==> config.mk <==
export PLATFORM = asap7
export DESIGN_NAME = turn_queue
export DESIGN_NICKNAME = d
export VERILOG_FILES = /design/src/rtl/snake_pkg.sv /design/src/rtl/btn_debounce.sv /design/src/rtl/turn_queue.sv
export SDC_FILE = /design/constraint.sdc
export NUM_CORES = 1
export LEC_CHECK = 0
export BUFFER_PORTS_ARGS = -buffer_cell BUFx3_ASAP7_75t_R
export CORE_UTILIZATION = 40
export CORNER = WC
export CTS_CLUSTER_DIAMETER = 5
export DETAILED_ROUTE_END_ITERATION = 7
export PLACE_DENSITY = 0.55
export SLEW_MARGIN = 10
export SYNTH_ARGS = -nofsm -noshare
export SYNTH_HDL_FRONTEND = slang
export SYNTH_SLANG_ARGS = --single-unit
==> constraint.sdc <==
# times in ps, capacitances in fF
create_clock -name clk -period 1080 [get_ports clk]
set_input_delay 162 -clock clk [delete_from_list [all_inputs] [get_ports clk]]
set_output_delay 162 -clock clk [all_outputs]
set_load 0.5 [all_outputs]
==> src/rtl/snake_pkg.sv <==
// Shared encodings for the snake turn-request path: headings and button indices.
package snake_pkg;

    // Heading encoding. Opposite headings differ only in bit 1.
    typedef enum logic [1:0] {
        DIR_RIGHT = 2'd0,
        DIR_DOWN  = 2'd1,
        DIR_LEFT  = 2'd2,
        DIR_UP    = 2'd3
    } dir_e;

    // Bit positions within the raw button bus.
    localparam int BTN_RST   = 0;
    localparam int BTN_UP    = 1;
    localparam int BTN_LEFT  = 2;
    localparam int BTN_RIGHT = 3;
    localparam int BTN_DOWN  = 4;
    localparam int NUM_BTN   = 5;

    // Reverse heading: right<->left, down<->up.
    function automatic logic [1:0] dir_opposite(input logic [1:0] d);
        return d ^ 2'b10;
    endfunction

endpackage

==> src/rtl/btn_debounce.sv <==
// One push button: 2-flop synchronizer, stability counter, and a
// one-cycle pulse on each accepted 0->1 change of the debounced level.
module btn_debounce #(
    parameter int DEBOUNCE_CYCLES = 1000000
) (
    input  logic i_clk,
    input  logic i_rst,
    input  logic i_btn,
    output logic o_press
);

    localparam int CNT_W = (DEBOUNCE_CYCLES > 1) ? $clog2(DEBOUNCE_CYCLES + 1) : 1;
    localparam logic [CNT_W-1:0] CNT_LAST = CNT_W'(DEBOUNCE_CYCLES - 1);

    logic             r_sync0;
    logic             r_sync1;
    logic             r_level;
    logic             r_press;
    logic [CNT_W-1:0] r_cnt;

    logic w_differ;
    logic w_expire;

    // The counter tracks how long the synchronized input has disagreed with
    // the accepted level; the last disagreeing sample commits the change.
    assign w_differ = (r_sync1 != r_level);
    assign w_expire = w_differ && (r_cnt == CNT_LAST);

    // Synchronize, count consecutive disagreeing samples, commit and flag rises.
    always_ff @(posedge i_clk) begin
        if (i_rst) begin
            r_sync0 <= 1'b0;
            r_sync1 <= 1'b0;
            r_level <= 1'b0;
            r_press <= 1'b0;
            r_cnt   <= '0;
        end else begin
            r_sync0 <= i_btn;
            r_sync1 <= r_sync0;
            r_press <= 1'b0;
            if (w_expire) begin
                r_level <= r_sync1;
                r_press <= r_sync1;
                r_cnt   <= '0;
            end else if (w_differ) begin
                r_cnt   <= r_cnt + CNT_W'(1);
            end else begin
                r_cnt   <= '0;
            end
        end
    end

    assign o_press = r_press;

endmodule

==> src/rtl/turn_queue.sv <==
// Debounced direction buttons feeding a small FIFO of turn requests; each
// game tick pops one request into the snake heading. Restart flushes all.
module turn_queue
    import snake_pkg::*;
#(
    parameter int DEBOUNCE_CYCLES = 1000000,
    parameter int DEPTH           = 4
) (
    input  logic       clk,
    input  logic       rst,
    input  logic [4:0] btn,
    input  logic       game_tick,
    output logic [1:0] dir,
    output logic       dir_changed,
    output logic       restart,
    output logic [3:0] q_count,
    output logic       drop
);

    localparam int         PTR_W = (DEPTH > 1) ? $clog2(DEPTH) : 1;
    localparam logic [3:0] FULL  = 4'(DEPTH);

    logic [NUM_BTN-1:0] w_press;

    logic [1:0]       r_mem [DEPTH];
    logic [PTR_W-1:0] r_head;
    logic [PTR_W-1:0] r_tail;
    logic [3:0]       r_count;
    logic [1:0]       r_dir;
    logic             r_dir_changed;
    logic             r_restart;
    logic             r_drop;

    logic             w_restart;
    logic             w_dir_vld;
    logic [1:0]       w_dir_req;
    logic [PTR_W-1:0] w_last_ptr;
    logic [1:0]       w_ref;
    logic             w_reject;
    logic             w_full;
    logic             w_push;
    logic             w_pop;
    logic             w_drop;

    genvar g;
    generate
        for (g = 0; g < NUM_BTN; g++) begin : g_btn
            btn_debounce #(
                .DEBOUNCE_CYCLES(DEBOUNCE_CYCLES)
            ) u_btn_debounce (
                .i_clk  (clk),
                .i_rst  (rst),
                .i_btn  (btn[g]),
                .o_press(w_press[g])
            );
        end
    endgenerate

    assign w_restart = w_press[BTN_RST];

    // Pick a single direction press per cycle: up > down > left > right.
    always_comb begin
        w_dir_vld = 1'b0;
        w_dir_req = DIR_RIGHT;
        if (w_press[BTN_UP]) begin
            w_dir_vld = 1'b1;
            w_dir_req = DIR_UP;
        end else if (w_press[BTN_DOWN]) begin
            w_dir_vld = 1'b1;
            w_dir_req = DIR_DOWN;
        end else if (w_press[BTN_LEFT]) begin
            w_dir_vld = 1'b1;
            w_dir_req = DIR_LEFT;
        end else if (w_press[BTN_RIGHT]) begin
            w_dir_vld = 1'b1;
            w_dir_req = DIR_RIGHT;
        end
    end

    // A new request is judged against the heading the snake will have once
    // everything already queued has been applied.
    assign w_last_ptr = r_tail - PTR_W'(1);
    assign w_ref      = (r_count != 4'd0) ? r_mem[w_last_ptr] : r_dir;
    assign w_reject   = (w_dir_req == w_ref) || (w_dir_req == dir_opposite(w_ref));
    assign w_full     = (r_count == FULL);

    // Restart wins over every same-cycle press and tick.
    assign w_push = !w_restart && w_dir_vld && !w_reject && !w_full;
    assign w_drop = !w_restart && w_dir_vld && (w_reject || w_full);
    assign w_pop  = !w_restart && game_tick && (r_count != 4'd0);

    // Queue storage holds data only; validity is carried by the pointers and count.
    always_ff @(posedge clk) begin
        if (w_push) begin
            r_mem[r_tail] <= w_dir_req;
        end
    end

    // Pointers, occupancy, heading and the registered event pulses.
    always_ff @(posedge clk) begin
        if (rst) begin
            r_head        <= '0;
            r_tail        <= '0;
            r_count       <= 4'd0;
            r_dir         <= DIR_RIGHT;
            r_dir_changed <= 1'b0;
            r_restart     <= 1'b0;
            r_drop        <= 1'b0;
        end else if (w_restart) begin
            r_head        <= '0;
            r_tail        <= '0;
            r_count       <= 4'd0;
            r_dir         <= DIR_RIGHT;
            r_dir_changed <= 1'b0;
            r_restart     <= 1'b1;
            r_drop        <= 1'b0;
        end else begin
            r_restart     <= 1'b0;
            r_drop        <= w_drop;
            r_dir_changed <= w_pop;
            if (w_pop) begin
                r_dir  <= r_mem[r_head];
                r_head <= r_head + PTR_W'(1);
            end
            if (w_push) begin
                r_tail <= r_tail + PTR_W'(1);
            end
            case ({w_push, w_pop})
                2'b10:   r_count <= r_count + 4'd1;
                2'b01:   r_count <= r_count - 4'd1;
                default: r_count <= r_count;
            endcase
        end
    end

    assign dir         = r_dir;
    assign dir_changed = r_dir_changed;
    assign restart     = r_restart;
    assign q_count     = r_count;
    assign drop        = r_drop;

endmodule

==> results.txt, run 1 <==
status - finished clean
Antenna Nets Post-Route - 0
Critical path buffers and inverters - 0
pin slew with the least headroom to its limit - 214 ps
switching share of power - 24.0%
GPL Wtd Cong - 0.533
antenna cells - 0
post-CTS setup buffers - 0
Yosys reg bits - 141
CP Data Required Time - 1193 ps
core area - 216 um2
fin. max-slew vios - 0
top cells by area, synth - DFFHQNx1, AND3x1, NAND2x1
number of remaining DRC errors - 0
TNS Setup - 0 ps
CTS tree - done
Crit-path slowest cell - DFFHQNx1
Fill cells - 1,036
Top Layer Used - M5
Max stage delay on crit path - 102 ps
Die Height - 16.9 um
Setup violations, final - 0
die area - 285 um2
Yosys top cell area share - 46.5%
sequential area share after synthesis - 46.5%
Cell Area, Synth - 88.5 um2
crit path max fanout - 6
Fin. Hold Viols - 0
nets - 680
Synth-to-Final Area Change - 8.93%
grt total ovfl - 0
share of cells above drive strength 1 - 22.7%
Worst-Skew Late Latency - 124 ps
internal cell power - 0.000221 W
power per cell area - 3040 nW/um2
Root Buffer - BUFx4
I/O pins - 17
Leakage - 1200 nW
dominant synthesized flop cell - DFFHQNx1
final wirelength - 1270 um
Setup Crit Path Kind - reg2reg
CTS hold repair buffers - 0
vias per inst - 6.73
Cell Chain, Critical Path - OR5x1 > OR4x1 > OR5x1 > OR3x1 > OR3x1 > XNOR2x1 > AND2x2
min cycle time layout - 588 ps
Worst setup EP type - flop
M3 Routed Length - 613 um
Resized cells post-CTS - 0
Comb power frac - 13.5%
clock share of power - 41.2%
ys async rst share - 0%
1st-iter DRT viols - 200
row count - 54
most frequent cells after synthesis - DFFHQNx1, AND3x1, NAND2x1, INVx1, OR3x1
area leader, netlist - DFFHQNx1
Post-DP HPWL - 887 um
vias in the first global route - 5,040
Syn. warnings - 1
wl on M2 - 574 um
number of port buffers - 16
Total GRT Usage - 5.72%
deepest clock path buffer count - 2
drt first pass iters - 3
clock-pin slew on the worst setup and hold paths - 24 ps
H-tree depth - 4
clock sinks - 141
largest net degree at the start of global routing - 21
worst min-delay path class - reg2reg
Initial Util - 41.0%
NetSw - 0.0000703 W
Max-Cap Viols - 0
Syn Nets - 672
via count - 5,333
die width - 16.9 um
Cells after Synth - 663
WL/cell - 1.61 um
CP top delay family - simple AND/OR/NAND/NOR gates
final core occ - 44.7%
first-pass GRT wire length - 2180 um
TritonCTS buffer count - 17
Peak Freq - 1700 MHz
M4 routed WL - 63 um
count leader, synth - DFFHQNx1
crit path DAT - 701 ps
Final period util - 54.5%
RSZ-0062 raised after global routing - no
slew margin rel. - 33.2%
count of cell types in the netlist - 25
worst vdd ir - 1.04 mV
startpoint type of the worst setup path - flop
register share of total power - 45.3%
syn avg cell area - 0.133 um2
Final Skew - 9.22 ps
[worst register-to-register path, delay by kind of cell (launching register included)]
| family | cells | stage delay (ps) |
|---|---|---|
| and+or+nand+nor | 6 | 441 |
| DFF | 1 | 102 |
| xor gates and xnor gates | 1 | 35 |
[cell type report]
type / instances / area (um2) / share of cell area, %
multi-input combinational: 440 / 43.0 / 44.6
sequential: 141 / 41.1 / 42.7
clock buffer: 25 / 4.75 / 4.93
tap: 108 / 3.15 / 3.27
inverter: 55 / 2.41 / 2.50
timing repair buffer: 16 / 1.40 / 1.45
clock inverter: 7 / 0.569 / 0.590
[layout by cell type (no fill, tap or decap), drive strengths merged, types with 9 or more instances in the layout]
cell type / n
OR4: 18
OR5: 9
DFFHQN: 141
OR2: 31
BUF: 41
AND3: 93
OR3: 50
AND4: 16
OA211: 16
AND2: 30
NOR2: 13
OA21: 9
NAND2: 92
XOR2: 16
INV: 62
OAI21: 15
[logic make-up (layout without fill, tap and decap cells)]
logic type,count (synthesis),in the layout,synth area share (%)
and+or+nand+nor,364,364,37.5
xor gates and xnor gates,24,24,4.42
AOI/OAI and AO/OA,51,51,6.46
buffers and inverters,82,103,4.94
adders and majority gates,1,1,0.231
DFF,141,141,46.5
[routing by layer]
metal	up-vias	global-route usage, %
M7	-	0
M2	2904	13.5
M4	20	2.04
M5	0	1.53
M1	2259	-
M3	150	11.0
M6	0	0
[worst paths after layout]
path                                         start                                end  slack, ps  depth (start not counted)
hold reg to reg    g_btn[2].u_btn_debounce.r_sync0    g_btn[2].u_btn_debounce.r_sync1         66                          1
hold / removal     g_btn[2].u_btn_debounce.r_sync0    g_btn[2].u_btn_debounce.r_sync1         66                          1
setup reg to reg  g_btn[1].u_btn_debounce.r_cnt[0]  g_btn[1].u_btn_debounce.r_cnt[19]        492                          7
setup / recovery  g_btn[1].u_btn_debounce.r_cnt[0]  g_btn[1].u_btn_debounce.r_cnt[19]        492                          7
[stage by stage]
step	hold WS [ps]	area, um2	std cells	worst slack, ps	total power (W)
after floorplan	71.7	88.5	663	519	0.000171
after global placement	71.8	91.1	760	502	0.000176
after detailed placement	72.2	91.1	760	492	0.000177
after CTS	64.4	96.4	792	492	0.000295
after global routing	59.8	96.4	792	477	0.000302
final	66.4	96.4	792	492	0.000293
[flip-flops by register name (all words and copies together) (netlist names)]
name and flops:
dir 2, dir_changed 1, drop 1, g_btn.u_btn_debounce.o_press 5
g_btn.u_btn_debounce.r_cnt 100, g_btn.u_btn_debounce.r_level 5, g_btn.u_btn_debounce.r_sync0 5, g_btn.u_btn_debounce.r_sync1 5
q_count 4, r_head 2, r_mem 8, r_tail 2
restart 1
[power groups by stage]
stage          logic [W]  clock network [W]  registers [W]
4_1_cts        0.0000400           0.000123       0.000133
5_1_grt        0.0000423           0.000127       0.000133
2_1_floorplan  0.0000352                  0       0.000136
3_5_place_dp   0.0000399                  0       0.000137
3_3_place_gp   0.0000396                  0       0.000137
6_report       0.0000397           0.000121       0.000133
Power figures use the tool's default switching activity.
==> inputs of run 2 (changes only) <==
--- a/config.mk
+++ b/config.mk
@@ -10,7 +10,7 @@
 export CORNER = WC
 export CTS_CLUSTER_DIAMETER = 5
 export DETAILED_ROUTE_END_ITERATION = 7
-export PLACE_DENSITY = 0.55
+export PLACE_DENSITY = 0.58
 export SLEW_MARGIN = 10
 export SYNTH_ARGS = -nofsm -noshare
 export SYNTH_HDL_FRONTEND = slang
==> constraint.sdc (replaced) <==
# times in ps, capacitances in fF
create_clock -name clk -period 540 [get_ports clk]
set_input_delay 81 -clock clk [delete_from_list [all_inputs] [get_ports clk]]
set_output_delay 81 -clock clk [all_outputs]
set_load 0.5 [all_outputs]
==> run 2 against run 1 <==
Power rose by 110%. Maximum frequency rose by 13%. Global-route usage rose by 0.26 points. Clock power rose by 110%. Register-to-register slack got worse by 470 ps. Via count rose by 2.9%. First-iteration DRC count fell by 51%. Highest routed layer unchanged.
==> results.txt, run 2 (synthesis results as in run 1) <==
status - finished clean (unchanged)
crit path max fanout - 6 (unchanged)
Setup Crit Path Kind - reg2reg (unchanged)
slew margin rel. - 33.7% (was 33.2%)
worst vdd ir - 2.43 mV (was 1.04 mV)
row count - 54 (unchanged)
R2R Path Start - r_tail[0] (was g_btn[1].u_btn_debounce.r_cnt[0])
grt total ovfl - 0 (unchanged)
startpoint type of the worst setup path - flop (unchanged)
Setup violations, final - 0 (unchanged)
clock sinks - 141 (unchanged)
Initial Util - 41.0% (unchanged)
reg2reg end - q_count[2] (was g_btn[1].u_btn_debounce.r_cnt[19])
final core occ - 46.9% (was 44.7%)
register area - 41.1 um2 (unchanged)
Cell Chain, Critical Path - INVx1 > OA211x2 > OA31x2 > XNOR2x2 > OA21x2 > FAx1 > NAND2x1 > AO21x1 > AND4x1 > AO21x1 (was OR5x1 > OR4x1 > OR5x1 > OR3x1 > OR3x1 > XNOR2x1 > AND2x2)
GRT M4 Usage - 2.04% (unchanged)
Largest register FFs - 100 (unchanged)
footprint of the multi-input gates - 43.0 um2 (about the same)
Crit-path slowest cell - DFFHQNx1 (unchanged)
fin. max-slew vios - 0 (unchanged)
WL/cell - 1.55 um (was 1.61 um)
crit path DAT - 621 ps (was 701 ps)
most flop-heavy register - g_btn.u_btn_debounce.r_cnt (unchanged)
nets - 738 (was 680)
grt M2 use - 13.7% (was 13.5%)
Tot Pwr - 0.000604 W (was 0.000293 W)
Leakage - 1300 nW (was 1200 nW)
Worst setup EP type - flop (unchanged)
GPL Wtd Cong - 0.545 (was 0.533)
vias per inst - 6.47 (was 6.73)
via count - 5,490 (was 5,333)
share of cells above drive strength 1 - 28.7% (was 22.7%)
Antenna Nets Post-Route - 0 (unchanged)
Worst Hold Launch - btn[3] (was g_btn[2].u_btn_debounce.r_sync0)
RSZ-0062 raised after global routing - no (unchanged)
Fill cells - 999 (was 1,036)
commonest cells after routing, fill and taps aside - DFFHQNx1, AND3x1, NAND2x1 (unchanged)
cell total after placement - 813 (was 760)
worst slack, placed - 19.9 ps (was 492 ps)
Post-DP HPWL - 954 um (was 887 um)
top flop regs - g_btn.u_btn_debounce.r_cnt x100, r_mem x8 (unchanged)
Final Skew - 9.21 ps (was 9.22 ps)
Max stage delay on crit path - 101 ps (was 102 ps)
min cycle time layout - 521 ps (was 588 ps)
1st-iter DRT viols - 99 (was 200)
vias in the first global route - 5,384 (was 5,040)
cell mode on critical path - AO21x1
Critical path buffers and inverters - 1 (was 0)
die width - 16.9 um (unchanged)
Die Height - 16.9 um (unchanged)
Peak Freq - 1920 MHz (was 1700 MHz)
first-pass GRT wire length - 2300 um (was 2180 um)
commonest non-fill, non-tap cell in the layout - DFFHQNx1 (unchanged)
TritonCTS buffer count - 17 (unchanged)
final wirelength - 1310 um (was 1270 um)
Total GRT Usage - 5.98% (was 5.72%)
CTS tree - done (unchanged)
number of remaining DRC errors - 0 (unchanged)
Synth-to-Final Area Change - 14.2% (was 8.93%)
largest net degree at the start of global routing - 21 (unchanged)
Fin. Hold Viols - 0 (unchanged)
power per cell area - 5980 nW/um2 (was 3040 nW/um2)
drt first pass iters - 4 (was 3)
CP Data Required Time - 640 ps (was 1193 ps)
antenna cells - 0 (unchanged)
GR Util M3 - 11.9% (was 11.0%)
final worst-path setup slack - 19.2 ps (was 492 ps)
number of port buffers - 16 (unchanged)
Root Buffer - BUFx4 (unchanged)
Resized cells post-CTS - 0 (unchanged)
deepest clock path buffer count - 2 (unchanged)
H-tree depth - 4 (unchanged)
GR peak layer - M2 (unchanged)
Max-Cap Viols - 0 (unchanged)
I/O pins - 17 (unchanged)
pin slew with the least headroom to its limit - 212 ps (was 214 ps)
worst min-delay path class - in2reg (was reg2reg)
die area - 285 um2 (unchanged)
R2R setup slack - 19 ps (was 492 ps)
Hold EP - g_btn[3].u_btn_debounce.r_sync0 (was g_btn[2].u_btn_debounce.r_sync1)
Hold Path Depth - 3 (was 1)
CP Depth - 10 (was 7)
clock-pin slew on the worst setup and hold paths - 22 ps (was 24 ps)
core area - 216 um2 (unchanged)
post-CTS setup buffers - 0 (unchanged)
Worst-Skew Late Latency - 123 ps (was 124 ps)
CP top delay family - compound AO/OA/AOI/OAI gates (was simple AND/OR/NAND/NOR gates)
Final period util - 96.4% (was 54.5%)
worst reg2reg path depth - 10 (was 7)
Post-Layout Cell Count - 849 (was 792)
[run 2: cell types whose count changed in the layout (fill, tap and decap cells not counted), sizes merged]
cell,before,now
BUF,41,99
INV,62,61
[run 2: area by class of cell]
class / instances / area share, %
inverter: 55 / 2.38
tap: 108 / 3.12
clock buffer: 25 / 5.15
clock inverter: 6 / 0.462
multi-input combinational: 440 / 42.6
sequential: 141 / 40.7
timing repair buffer: 74 / 5.65
[run 2: worst max-delay path by stage]
stage	startpoint	to	slack (ps)
after floorplan	g_btn[1].u_btn_debounce.r_cnt[0]	g_btn[1].u_btn_debounce.r_cnt[19]	-18
after global placement	r_tail[0]	q_count[2]	29
after detailed placement	r_tail[0]	q_count[2]	20
after CTS	r_tail[0]	q_count[2]	22
after global routing	r_tail[0]	q_count[2]	2
final	r_tail[0]	q_count[2]	19
[run 2: power breakdown]
part / switching [W] / total (W) / internal (W)
clock: 0.0000935 / 0.000254 / 0.000161
sequential: 0.00000564 / 0.000263 / 0.000257
combinational: 0.0000412 / 0.0000868 / 0.0000448
[run 2: what timing repair did]
action,CTS,global route
setup endpoints to repair,0,0
hold buffers,5,0
hold endpoints to repair,5,0
[run 2: worst min-delay path, stage by stage]
cell and delay (ps):
BUFx2 23, BUFx3 25, AND2x2 27
[run 2: metrics by stage]
step	setup TNS (ps)	hold slack (ps)	area, um2
floorplan	-113	71.7	88.5
global placement	0	71.9	95.0
detailed placement	0	72.3	95.0
CTS	0	10.2	101
global route	0	4.53	101
finish	0	13.3	101
[run 2: per-layer routing]
metal | routed length, um | share of wire, %
M7 | 0 | 0
M6 | 0 | 0
M5 | 20 | 1.5
M4 | 60 | 4.6
M3 | 643 | 49
M2 | 588 | 45
==> inputs of run 3 (changes only) <==
--- a/config.mk
+++ b/config.mk
@@ -5,12 +5,13 @@
 export SDC_FILE = /design/constraint.sdc
 export NUM_CORES = 1
 export LEC_CHECK = 0
+export ABC_AREA = 1
 export BUFFER_PORTS_ARGS = -buffer_cell BUFx3_ASAP7_75t_R
 export CORE_UTILIZATION = 40
 export CORNER = WC
 export CTS_CLUSTER_DIAMETER = 5
 export DETAILED_ROUTE_END_ITERATION = 7
-export PLACE_DENSITY = 0.58
+export PLACE_DENSITY = 0.57
 export SLEW_MARGIN = 10
 export SYNTH_ARGS = -nofsm -noshare
 export SYNTH_HDL_FRONTEND = slang
==> run 3 against run 2 <==
Maximum frequency rose by 0.25%. Sequential power barely moved. Global-route usage is 0.24 points lower. Combinational power is 17% lower. Hold slack got worse by 0.26 ps. Final cell count grew 16%. Worst setup slack improved by 1.3 ps. Die area grew 13%.
==> results.txt, run 3 <==
Syn. warnings - 1 (unchanged)
Yosys reg bits - 141 (unchanged)
footprint of the multi-input gates - 52.7 um2 (was 43.0 um2)
count leader, synth - DFFHQNx1 (unchanged)
final core occ - 45.1% (was 46.9%)
Fin. Hold Viols - 0 (unchanged)
largest family of logic cells by synthesized area - simple AND/OR/NAND/NOR gates (unchanged)
WL/cell - 1.48 um (was 1.55 um)
H-tree depth - 4 (unchanged)
CP Data Required Time - 638 ps (was 640 ps)
startpoint type of the worst setup path - flop (unchanged)
die width - 18.0 um (was 16.9 um)
count of cell types in the netlist - 35 (was 25)
Max stage delay on crit path - 80 ps (was 101 ps)
ys async rst share - 0% (unchanged)
Crit-path slowest cell - DFFHQNx1 (unchanged)
number of remaining DRC errors - 0 (unchanged)
core area - 249 um2 (was 216 um2)
Worst-Skew Late Latency - 123 ps (about the same)
commonest non-fill, non-tap cell in the layout - DFFHQNx1 (unchanged)
min cycle time layout - 519 ps (was 521 ps)
crit path DAT - 618 ps (was 621 ps)
M3 Routed Length - 679 um (was 643 um)
1st-iter DRT viols - 65 (was 99)
Tot Pwr - 0.000572 W (was 0.000604 W)
worst slack, placed - -0.770 ps (was 19.9 ps)
row count - 58 (was 54)
post-synthesis simple-gate area fraction - 37.6% (was 37.5%)
slew margin rel. - 57.1% (was 33.7%)
Max-Cap Viols - 0 (unchanged)
antenna cells - 0 (unchanged)
GPL Wtd Cong - 0.561 (was 0.545)
Cell Area, Synth - 102 um2 (was 88.5 um2)
clock sinks - 141 (unchanged)
largest net degree at the start of global routing - 17 (was 21)
Syn Nets - 815 (was 672)
clock-pin slew on the worst setup and hold paths - 22 ps (about the same)
syn avg cell area - 0.126 um2 (was 0.133 um2)
Post-Layout Cell Count - 984 (was 849)
Worst setup EP type - flop (unchanged)
final wirelength - 1450 um (was 1310 um)
Leakage - 1430 nW (was 1300 nW)
CTS tree - done (unchanged)
Setup Crit Path Kind - reg2reg (unchanged)
Setup violations, final - 0 (unchanged)
final worst-path setup slack - 20.5 ps (was 19.2 ps)
area leader, netlist - DFFHQNx1 (unchanged)
Final period util - 96.2% (was 96.4%)
cell total after placement - 942 (was 813)
Hold WS - 13.0 ps (was 13.3 ps)
worst vdd ir - 2.43 mV (about the same)
adder-cell share of the synthesized area - 0.200% (was 0.231%)
grt total ovfl - 0 (unchanged)
top cells by area, synth - DFFHQNx1, AND3x1, NAND2x1 (unchanged)
power per cell area - 5080 nW/um2 (was 5980 nW/um2)
number of port buffers - 16 (unchanged)
Cell Chain, Critical Path - BUFx6f > BUFx3 > NAND3x1 > NAND2x1 > OAI21x1 > AOI21x1 > OAI21x1 > OAI21x1 > INVx2 > FAx1 > NOR2x1 > NAND3x1 > OAI21x1 > AND2x2 > NOR2x2 (was INVx1 > OA211x2 > OA31x2 > XNOR2x2 > OA21x2 > FAx1 > NAND2x1 > AO21x1 > AND4x1 > AO21x1)
most frequent cells after synthesis - DFFHQNx1, INVx1, AND3x1, NAND2x1, NOR2x1 (was DFFHQNx1, AND3x1, NAND2x1, INVx1, OR3x1)
wl on M2 - 690 um (was 588 um)
Largest register FFs - 100 (unchanged)
Cells after Synth - 806 (was 663)
Peak Freq - 1930 MHz (was 1920 MHz)
Total GRT Usage - 5.74% (was 5.98%)
dominant synthesized flop cell - DFFHQNx1 (unchanged)
drt first pass iters - 4 (unchanged)
pin slew with the least headroom to its limit - 137 ps (was 212 ps)
Yosys top cell area share - 40.3% (was 46.5%)
worst min-delay path class - in2reg (unchanged)
cell mode on critical path - OAI21x1 (was AO21x1)
Initial Util - 40.9% (was 41.0%)
Root Buffer - BUFx4 (unchanged)
share of cells above drive strength 1 - 25.3% (was 28.7%)
Top Layer Used - M5 (unchanged)
status - finished clean (unchanged)
Post-DP HPWL - 1080 um (was 954 um)
TritonCTS buffer count - 17 (unchanged)
vias in the first global route - 5,683 (was 5,384)
I/O pins - 17 (unchanged)
M4 routed WL - 61 um (was 60 um)
register area - 41.1 um2 (unchanged)
Final Skew - 9.44 ps (was 9.21 ps)
crit path max fanout - 8 (was 6)
Antenna Nets Post-Route - 0 (unchanged)
sequential area share after synthesis - 40.3% (was 46.5%)
Die Height - 18.0 um (was 16.9 um)
compound-cell area share of the yosys netlist - 11.9% (was 6.46%)
commonest cells after routing, fill and taps aside - DFFHQNx1, INVx1, AND3x1 (was DFFHQNx1, AND3x1, NAND2x1)
most flop-heavy register - g_btn.u_btn_debounce.r_cnt (unchanged)
nets - 865 (was 738)
top flop regs - g_btn.u_btn_debounce.r_cnt x100, r_mem x8 (unchanged)
Fill cells - 1,211 (was 999)
vias per inst - 6.15 (was 6.47)
die area - 323 um2 (was 285 um2)
xor-xnor portion of the synthesized cell area - 2.04% (was 4.42%)
first-pass GRT wire length - 2480 um (was 2300 um)
fin. max-slew vios - 0 (unchanged)
Synth-to-Final Area Change - 10.5% (was 14.2%)
via count - 6,054 (was 5,490)
deepest clock path buffer count - 2 (unchanged)
[run 3: timing repair]
item,in CTS,in global routing
gates resized for setup,0,1
setup buffers,0,6
endpoints found under the hold margin,5,0
setup endpoints to repair,0,1
hold buffers,5,0
[run 3: layout make-up]
type	instances	area share, %
Clock buffer	28	4.45
Inverter	147	5.92
Clock inverter	3	0.194
Multi-Input combinational cell	506	46.8
Timing Repair Buffer	43	3.13
Tap cell	116	3.00
Sequential cell	141	36.5
[run 3: stage by stage]
stage                     cell area, um2  setup TNS [ps]
after floorplan                      102               0
after global placement               107               0
after detailed placement             107          -0.770
after CTS                            112               0
after global routing                 113          -0.470
final                                113               0
[run 3: layer usage]
metal  vias up  track usage (%)
M3         150             10.9
M5           0             1.47
M2        3215             14.0
M4          19             1.73
M1        2670                -
M6           0                0
M7           -                0
[run 3: critical path, delay by kind of cell (launching register included)]
| kind | cells | cell delay [ps] |
|---|---|---|
| AO/OA/AOI/OAI | 5 | 122 |
| AND/OR/NAND/NOR | 6 | 155 |
| flip-flops | 1 | 80 |
| adder cells (fa/ha/maj) | 1 | 46 |
| buffers and inverters | 3 | 92 |
[run 3: logic make-up (layout without fill, tap and decap cells)]
kind of cell / Yosys count / after routing
buf+inv: 159 / 221
simple gates: 375 / 375
xor+xnor: 13 / 13
fa+ha+maj: 1 / 1
compound gates: 117 / 117
flops: 141 / 141
[run 3: final timing paths]
check                                  startpoint                               to  slack [ps]  cells after the start
hold reg to reg   g_btn[3].u_btn_debounce.r_sync0  g_btn[3].u_btn_debounce.r_sync1          66                      1
hold / removal                             btn[0]  g_btn[0].u_btn_debounce.r_sync0          13                      3
setup / recovery                        r_tail[0]                       q_count[2]          21                     15
setup reg to reg                        r_tail[0]                       q_count[2]          21                     15
[run 3: report_power, final]
group | total [W] | leakage, nW | internal (W) | switching, W
clock network | 0.000239 | 104 | 0.000148 | 0.0000908
registers | 0.000260 | 360 | 0.000255 | 0.00000502
logic | 0.0000722 | 962 | 0.0000326 | 0.0000387
total | 0.000572 | 1430 | 0.000436 | 0.000134
